===== src/rtl/latch_bank_ctrl.sv =====
// Round-robin write sequencer for a bank of gated D-latches: setup -> gate -> hold -> ack.
// Optional read-back verify enabled by defining VERIFY_EN.
module latch_bank_ctrl #(
  parameter int unsigned N_LAT     = 4,
  parameter int unsigned W         = 8,
  parameter int unsigned SETUP_CYC = 1,
  parameter int unsigned GATE_CYC  = 2,
  parameter int unsigned HOLD_CYC  = 1,
  localparam int unsigned AW       = (N_LAT > 1) ? $clog2(N_LAT) : 1
) (
  input  logic               i_clk,
  input  logic               i_rst,
  input  logic [1:0]         i_req,
  input  logic [AW-1:0]      i_addr0,
  input  logic [AW-1:0]      i_addr1,
  input  logic [W-1:0]       i_data0,
  input  logic [W-1:0]       i_data1,
  output logic [1:0]         o_ack,
  output logic [W-1:0]       o_lat_d,
  output logic [N_LAT-1:0]   o_lat_gate,
  input  logic [N_LAT*W-1:0] i_lat_q,
  output logic               o_busy,
  output logic               o_err
);

  localparam int unsigned MAXC_SG = (SETUP_CYC > GATE_CYC) ? SETUP_CYC : GATE_CYC;
  localparam int unsigned MAXC    = (MAXC_SG > HOLD_CYC) ? MAXC_SG : HOLD_CYC;
  localparam int unsigned CW      = (MAXC > 1) ? $clog2(MAXC) : 1;

  typedef enum logic [2:0] {
    StIdle,
    StSetup,
    StGate,
    StHold,
    StCheck,
    StAck
  } state_e;

  state_e            r_state, w_state_d;
  logic [CW-1:0]     r_cnt, w_cnt_d;
  logic              r_last;
  logic              r_gnt;
  logic [AW-1:0]     r_addr;
  logic [W-1:0]      r_lat_d;
  logic [N_LAT-1:0]  r_gate, w_gate_d;
  logic [1:0]        r_ack, w_ack_d;
  logic              r_err;
  logic              w_grant;

  // Both requesting: the one not served last wins; r_last resets to 1 so requester 0 goes first.
  assign w_grant = (i_req == 2'b11) ? ~r_last : i_req[1];

  always_comb begin
    w_state_d = r_state;
    w_cnt_d   = r_cnt;
    unique case (r_state)
      StIdle: begin
        if (|i_req) begin
          w_state_d = StSetup;
          w_cnt_d   = CW'(SETUP_CYC - 1);
        end
      end
      StSetup: begin
        if (r_cnt == '0) begin
          w_state_d = StGate;
          w_cnt_d   = CW'(GATE_CYC - 1);
        end else begin
          w_cnt_d = r_cnt - 1'b1;
        end
      end
      StGate: begin
        if (r_cnt == '0) begin
          w_state_d = StHold;
          w_cnt_d   = CW'(HOLD_CYC - 1);
        end else begin
          w_cnt_d = r_cnt - 1'b1;
        end
      end
      StHold: begin
        if (r_cnt == '0) begin
`ifdef VERIFY_EN
          w_state_d = StCheck;
`else
          w_state_d = StAck;
`endif
        end else begin
          w_cnt_d = r_cnt - 1'b1;
        end
      end
      StCheck: w_state_d = StAck;
      StAck:   w_state_d = StIdle;
      default: w_state_d = StIdle;
    endcase
  end

  // Out-of-range addresses match no bit, so no gate asserts.
  always_comb begin
    w_gate_d = '0;
    if (w_state_d == StGate) begin
      for (int i = 0; i < int'(N_LAT); i++) begin
        w_gate_d[i] = (r_addr == AW'(i));
      end
    end
  end

  always_comb begin
    w_ack_d = 2'b00;
    if (w_state_d == StAck) begin
      w_ack_d = r_gnt ? 2'b10 : 2'b01;
    end
  end

`ifdef VERIFY_EN
  logic [W-1:0] w_word;
  logic         w_in_range;
  logic         w_mismatch;

  always_comb begin
    w_word     = '0;
    w_in_range = 1'b0;
    for (int i = 0; i < int'(N_LAT); i++) begin
      if (r_addr == AW'(i)) begin
        w_word     = i_lat_q[i*W +: W];
        w_in_range = 1'b1;
      end
    end
  end

  // r_lat_d still holds the captured write data during CHECK.
  assign w_mismatch = !w_in_range || (w_word != r_lat_d);
`else
  logic w_unused_lat_q;
  assign w_unused_lat_q = ^i_lat_q;
`endif

  always_ff @(posedge i_clk) begin
    if (i_rst) begin
      r_state <= StIdle;
      r_cnt   <= '0;
      r_last  <= 1'b1;
      r_gnt   <= 1'b0;
      r_addr  <= '0;
      r_lat_d <= '0;
      r_gate  <= '0;
      r_ack   <= 2'b00;
      r_err   <= 1'b0;
    end else begin
      r_state <= w_state_d;
      r_cnt   <= w_cnt_d;
      r_gate  <= w_gate_d;
      r_ack   <= w_ack_d;
      if ((r_state == StIdle) && (|i_req)) begin
        r_gnt   <= w_grant;
        r_last  <= w_grant;
        r_addr  <= w_grant ? i_addr1 : i_addr0;
        r_lat_d <= w_grant ? i_data1 : i_data0;
      end
`ifdef VERIFY_EN
      r_err <= (r_state == StCheck) && w_mismatch;
`else
      r_err <= 1'b0;
`endif
    end
  end

  assign o_ack      = r_ack;
  assign o_lat_d    = r_lat_d;
  assign o_lat_gate = r_gate;
  assign o_busy     = (r_state != StIdle);
  assign o_err      = r_err;

endmodule

===== config.mk =====
export PLATFORM = ihp-sg13g2
export DESIGN_NAME = latch_bank_ctrl
export DESIGN_NICKNAME = d
export VERILOG_FILES = /design/src/rtl/latch_bank_ctrl.sv
export SDC_FILE = /design/constraint.sdc
export NUM_CORES = 1
export LEC_CHECK = 0
export BUFFER_PORTS_ARGS = -buffer_cell sg13g2_buf_2
export CAP_MARGIN = 40
export CELL_PAD_IN_SITES_DETAIL_PLACEMENT = 0
export CELL_PAD_IN_SITES_GLOBAL_PLACEMENT = 1
export CORE_UTILIZATION = 37
export DETAILED_ROUTE_END_ITERATION = 12
export GPL_ROUTABILITY_DRIVEN = 0
export PLACE_DENSITY = 0.9
export SLEW_MARGIN = 20
export SYNTH_ARGS = -nofsm -noshare
export SYNTH_HDL_FRONTEND = slang
export SYNTH_SLANG_ARGS = --single-unit

===== constraint.sdc =====
create_clock -name i_clk -period 2.7 [get_ports i_clk]
set_clock_uncertainty 0.05 [all_clocks]
set_input_delay 0.54 -clock i_clk [delete_from_list [all_inputs] [get_ports i_clk]]
set_output_delay 0.54 -clock i_clk [all_outputs]
set_load 0.005 [all_outputs]

==> impl_metrics.py, run 1 <==
metrics = {
    "clock_network": {
        "clock_sinks": 22,
        "clockBufferDepth": 2,
        "clk_root_buffer_cell": "buf_4",
        "cts_hold_buf": 0,
        "cts-htree-levels": 2,
        "post-cts-setup-buffer-count": 0,
        "cts_resized": 0,
        "clock_latency_ns": 0.19,
        "cts_buffers": 5,
        "clkTransAtPathRegs_ns": 0.04,
        "cts_tree": "done",
    },
    "power_and_ir_drop": {
        "power.internal_mw": 0.786,
        "power_frac_seq": 0.588,
        "clkPwrFrac": 0.135,
        "p_per_area_nw_per_um2": 406,
        "ir_drop_v": 0.00135,
        "pwr-share-comb": 0.278,
        "power_leakage_nw": 187,
        "switching_power_mw": 0.278,
        "swShare": 0.261,
    },
    "placement": {
        "post-dp-hpwl_um": 3340,
        "pre_cts_ws_ns": 1.23,
        "io_buffer_count": 38,
        "dp_cells": 174,
        "dpl_cell_area_sq_um": 2540,
    },
    "floorplanning": {
        "core-area_sq_um": 5410,
        "taps": 0,
        "dieHeight_um": 111,
        "fp.dieW_um": 111,
        "num_rows": 19,
        "die_area_sq_um": 12300,
        "start_util": 0.395,
        "boundaryPins": 72,
    },
    "routing": {
        "post_drt_via_cell_ratio": 5.41,
        "route.detailed.drc": 0,
        "num_vias": 979,
        "post_drt_wl_per_cell_um": 22.6,
        "drtPass1Iterations": 4,
        "drt_iter0_markers": 55,
        "ant_nets": 0,
        "wirelength_um": 4100,
    },
    "hold_path": {
        "hold_class": "flop to flop",
        "hold_depth": 1,
        "min_to": "o_ack[0]",
        "min_from": "r_gnt",
    },
    "timing": {
        "max_freq_mhz": 702,
        "min_period_ns": 1.42,
        "layout_worst_path_cycle_share": 0.527,
        "rsz0062_at_grt": "false",
        "drv_fanout": 0,
        "worst_slack_ns": 1.28,
        "finalSetupTns_ns": 0,
        "setup_viol": 0,
        "tightest_slew_ns": 0.297,
        "slew_headroom": 0.881,
        "hold_viol": 0,
        "slew_viol_final": 0,
    },
    "setup_path": {
        "regToRegSetupSlack_ns": 1.52,
        "cp_cell_sequence": "nor3_2, inv_2, buf_2",
        "cp-startpoint": "r_state[0]",
        "crit_type": "flop to output port",
        "reg2reg_to": "o_lat_d[1]",
        "slowest_delay_ns": 0.24,
        "r2r_start": "r_state[1]",
        "path_max_fanout": 7,
        "critPathCaptureType": "output port",
        "start_kind": "flop",
        "critPathArrivalTime_ns": 0.83,
        "reg2reg_depth": 5,
        "slowest_stage": "dfrbpq_1",
        "critPathRequiredTime_ns": 2.11,
    },
    "cells_and_area": {
        "antenna_cells": 0,
        "drive_gt1_frac": 0.298,
        "final_cells": 181,
        "final_common_cell": "buf_2",
        "final_cell_mix": "38 x buf_2, 22 x dfrbpq_1, 22 x tiehi",
        "fin_area_sq_um": 2620,
        "areaGrowthSynthToFinish_pct": 22.7,
        "nets": 237,
        "fin_util": 0.484,
    },
    "grt": {
        "busiest_layer": "Metal2",
        "grt_pass1_vias": 1012,
        "grt_usage": 0.0486,
        "grt_pass1_wl_um": 6420,
        "grt_max_degree": 9,
        "grtUsagemetal3": 0.0684,
        "gr-usage-metal2": 0.135,
        "use_metal4": 0,
        "grt_overflow": 0,
        "antenna_found_initial": 0,
    },
    "logic_synthesis": {
        "synth_area_sq_um": 2140,
        "yosysTopAreaCell": "dfrbpq_1",
        "yosysTopAreaCellShare": 0.505,
        "ys_seq_area_frac": 0.505,
        "ys_ff_latch": 22,
        "syn_inst": 116,
        "synth_warnings": 1,
        "syn_area_per_cell_sq_um": 18.4,
        "synth_area_leaders": "dfrbpq_1 50%, nor4_2 8.2%, a221oi_1 6.8%",
        "synth.distinct_cells": 27,
    },
    "run_status": {
        "status": "complete, no violations",
    },
    "run": {
        "maxCapViolCount": 0,
    },
}
power groups by stage:
stage / sequential [mW] / combinational [mW] / clock (mW)
4_1_cts: 0.627 / 0.299 / 0.149
3_5_place_dp: 0.633 / 0.298 / 0
6_report: 0.626 / 0.296 / 0.143
2_1_floorplan: 0.623 / 0.235 / 0
3_3_place_gp: 0.629 / 0.289 / 0
5_1_grt: 0.634 / 0.332 / 0.162
cells by family after synthesis:
logic type / Yosys count / share of synthesized area
AND/OR/NAND/NOR: 44 / 0.243
buffers and inverters: 26 / 0.116
flip-flops: 22 / 0.505
AO/OA/AOI/OAI: 20 / 0.113
other: 2 / 0.00680
XOR/XNOR: 1 / 0.00680
multiplexers: 1 / 0.00935
through the flow:
| step | hold WS (ns) | power [mW] |
|---|---|---|
| floorplan | 0.203 | 0.858 |
| global placement | 0.227 | 0.918 |
| detailed placement | 0.233 | 0.930 |
| CTS | 0.246 | 1.07 |
| global route | 0.261 | 1.13 |
| finish | 0.235 | 1.06 |
layer usage:
layer	vias up	wire (um)
Metal4	0	56
Metal3	13	1580
Metal2	430	2460
Metal1	536	-
Metal5	-	0
how the worst max path moves through the flow:
| stage | endpoint |
|---|---|
| 2_1_floorplan | o_lat_d[0] |
| 3_3_place_gp | o_lat_d[7] |
| 3_5_place_dp | o_lat_d[3] |
| 4_1_cts | o_busy |
| 5_1_grt | o_busy |
| 6_report | o_busy |
synth_stat cells:
cell type / n
dfrbpq_1: 22
inv_1: 16
a221oi_1: 10
nand2b_1: 10
nor4_1: 8
nor4_2: 8
buf_8: 4
nor2_1: 4
nor2b_1: 4
o21ai_1: 4
a21oi_1: 3
a22oi_1: 3
buf_4: 3
nand2_1: 2
nand3_1: 2
nor3_1: 2
and3_1: 1
buf_1: 1
buf_2: 1
inv_2: 1
mux2_2: 1
nor3_2: 1
or2_1: 1
or3_1: 1
tiehi: 1
tielo: 1
xnor2_1: 1
sequential cells by signal, indices dropped and copies added (netlist names):
| signal | cells |
|---|---|
| r_last | 1 |
| r_state | 3 |
| o_lat_d | 8 |
| r_cnt | 1 |
| o_lat_gate | 4 |
| o_ack | 2 |
| r_gnt | 1 |
| r_addr | 2 |
worst max-delay path, delay by kind of cell, from the launching register on:
family                 cells  cell delay (ns)
DFF                        1             0.24
buffers and inverters      2             0.23
and+or+nand+nor            1             0.18
area by class of cell:
| cell class | instances | area (sq um) |
|---|---|---|
| Fill cell | 318 | 2790 |
| Sequential cell | 22 | 1080 |
| Multi-Input combinational cell | 66 | 795 |
| Timing Repair Buffer | 46 | 403 |
| Tie cell | 23 | 167 |
| Inverter | 17 | 94.3 |
| Clock buffer | 5 | 72.6 |
| Clock inverter | 2 | 10.9 |
Note: power is estimated with default switching activity, not from simulation.
==> inputs of run 2 (changes only) <==
--- a/config.mk
+++ b/config.mk
@@ -9,10 +9,10 @@
 export CAP_MARGIN = 40
 export CELL_PAD_IN_SITES_DETAIL_PLACEMENT = 0
 export CELL_PAD_IN_SITES_GLOBAL_PLACEMENT = 1
-export CORE_UTILIZATION = 37
+export CORE_UTILIZATION = 35
 export DETAILED_ROUTE_END_ITERATION = 12
 export GPL_ROUTABILITY_DRIVEN = 0
-export PLACE_DENSITY = 0.9
+export PLACE_DENSITY = 0.86
 export SLEW_MARGIN = 20
 export SYNTH_ARGS = -nofsm -noshare
 export SYNTH_HDL_FRONTEND = slang
==> constraint.sdc (replaced) <==
create_clock -name i_clk -period 1.4 [get_ports i_clk]
set_clock_uncertainty 0.05 [all_clocks]
set_input_delay 0.28 -clock i_clk [delete_from_list [all_inputs] [get_ports i_clk]]
set_output_delay 0.28 -clock i_clk [all_outputs]
set_load 0.005 [all_outputs]
==> impl_metrics.py, run 2 (synthesis gave the netlist of run 1 again) <==
metrics = {
    "run": {
        "maxCapViolCount": 0,
    },
    "clock_network": {
        "cts_tree": "done",
        "clkTransAtPathRegs_ns": 0.04,
        "clock_latency_ns": 0.19,
        "cts_hold_buf": 0,
        "cts_resized": 0,
        "clk_root_buffer_cell": "buf_4",
        "clockBufferDepth": 2,
        "clock_sinks": 22,
        "post-cts-setup-buffer-count": 0,
        "cts-htree-levels": 2,
        "cts_buffers": 5,
    },
    "grt": {
        "grt_pass1_wl_um": 6570,
        "grt_pass1_vias": 1062,
        "grt_max_degree": 9,
        "grt_usage": 0.0474,
        "busiest_layer": "Metal2",
        "antenna_found_initial": 0,
        "use_metal4": 0,
        "grt_overflow": 0,
        "gr-usage-metal2": 0.116,
        "grtUsagemetal3": 0.0780,
    },
    "cells_and_area": {
        "antenna_cells": 0,
        "final_cell_mix": "39 x buf_2, 22 x dfrbpq_1, 22 x tiehi",
        "multi_input_area_sq_um": 795,
        "largest_reg_flops": 8,
        "register_area_sq_um": 1080,
        "nFillCells": 368,
        "drive_gt1_frac": 0.302,
        "areaGrowthSynthToFinish_pct": 23.1,
        "nets": 238,
        "final_common_cell": "buf_2",
        "final_cells": 182,
        "fin_util": 0.447,
    },
    "routing": {
        "ant_nets": 0,
        "post_drt_wl_per_cell_um": 21.5,
        "drt-metal2-wl_um": 2040,
        "post_drt_via_cell_ratio": 5.30,
        "wirelength_um": 3920,
        "num_vias": 964,
        "wl_metal3_um": 1810,
        "drt_iter0_markers": 69,
        "route.detailed.drc": 0,
        "drtPass1Iterations": 4,
        "wl_metal4_um": 69,
    },
    "power_and_ir_drop": {
        "swShare": 0.258,
        "power_frac_seq": 0.588,
        "ir_drop_v": 0.0129,
        "switching_power_mw": 0.532,
        "power_leakage_nw": 212,
        "clkPwrFrac": 0.132,
        "power.internal_mw": 1.53,
        "pwr-share-comb": 0.279,
        "p_per_area_nw_per_um2": 783,
    },
    "floorplanning": {
        "die_area_sq_um": 12800,
        "core-area_sq_um": 5880,
        "start_util": 0.363,
        "boundaryPins": 72,
        "taps": 0,
        "dieHeight_um": 113,
        "fp.dieW_um": 113,
        "num_rows": 20,
    },
    "timing": {
        "worst_slack_ns": 0.122,
        "min_period_ns": 1.28,
        "tightest_slew_ns": 0.203,
        "rsz0062_at_grt": "false",
        "layout_worst_path_cycle_share": 0.913,
        "slew_headroom": 0.919,
        "slew_viol_final": 0,
        "drv_fanout": 0,
        "setup_viol": 0,
        "finalSetupTns_ns": 0,
        "hold_viol": 0,
        "max_freq_mhz": 782,
    },
    "setup_path": {
        "r2r_start": "r_state[0]",
        "critPathRequiredTime_ns": 1.07,
        "reg2reg_depth": 4,
        "path_max_fanout": 8,
        "start_kind": "flop",
        "regToRegSetupSlack_ns": 0.33,
        "critPathArrivalTime_ns": 0.95,
        "reg2reg_to": "o_lat_d[2]",
        "crit_type": "flop to output port",
        "critPathCaptureType": "output port",
    },
    "hold_path": {
        "min_to": "o_lat_d[6]",
        "hold_class": "input pin to flop",
        "hold_depth": 3,
        "min_from": "i_data1[6]",
    },
    "run_status": {
        "status": "complete, no violations",
    },
    "placement": {
        "post-dp-hpwl_um": 3290,
        "pre_cts_ws_ns": 0.202,
        "io_buffer_count": 38,
        "dp_cells": 174,
    },
}
-- run 2: changes by cell type in the layout (fill, tap and decap cells not counted), sizes merged --
cell,before,now
buf,51,52
-- run 2: worst max-delay path, cell delays in order, from the launching register on --
cell,delay [ns]
dfrbpq_1,0.24
nor3_2,0.16
inv_2,0.10
buf_2,0.15
buf_2,0.10
-- run 2: cell type report --
cell class	count	area share
Multi-Input combinational cell	66	0.302
Sequential cell	22	0.410
Tie cell	23	0.0635
Clock buffer	5	0.0276
Inverter	17	0.0359
Clock inverter	2	0.00414
Timing Repair Buffer	47	0.157
-- run 2: through the flow --
step	hold slack (ns)	total power, mW	area, sq um
2_1_floorplan	0.203	1.65	2290
5_1_grt	0.197	2.20	2630
3_5_place_dp	0.221	1.79	2540
3_3_place_gp	0.225	1.77	2540
6_report	0.215	2.06	2630
4_1_cts	0.209	2.07	2620
-- run 2: how the worst max path moves through the flow --
stage	end	startpoint	cells after the start	slack, ns
finish	o_busy	r_state[0]	4	0.12
global route	o_busy	r_state[0]	4	0.03
CTS	o_busy	r_state[0]	4	0.08
detailed placement	o_lat_d[2]	i_req[1]	5	0.20
global placement	o_lat_d[3]	i_req[1]	5	0.24
floorplan	o_lat_d[0]	i_rst	5	0.50
-- run 2: power by group through the flow --
stage	Combinational [mW]	Sequential, mW	Clock [mW]
finish	0.575	1.21	0.273
global route	0.651	1.24	0.313
CTS	0.570	1.21	0.286
detailed placement	0.569	1.23	0
global placement	0.549	1.22	0
floorplan	0.452	1.20	0
-- run 2: routing by layer --
layer	part of all wire	vias up
Metal4	0.018	0
Metal1	-	535
Metal3	0.46	16
Metal5	0	-
Metal2	0.52	413
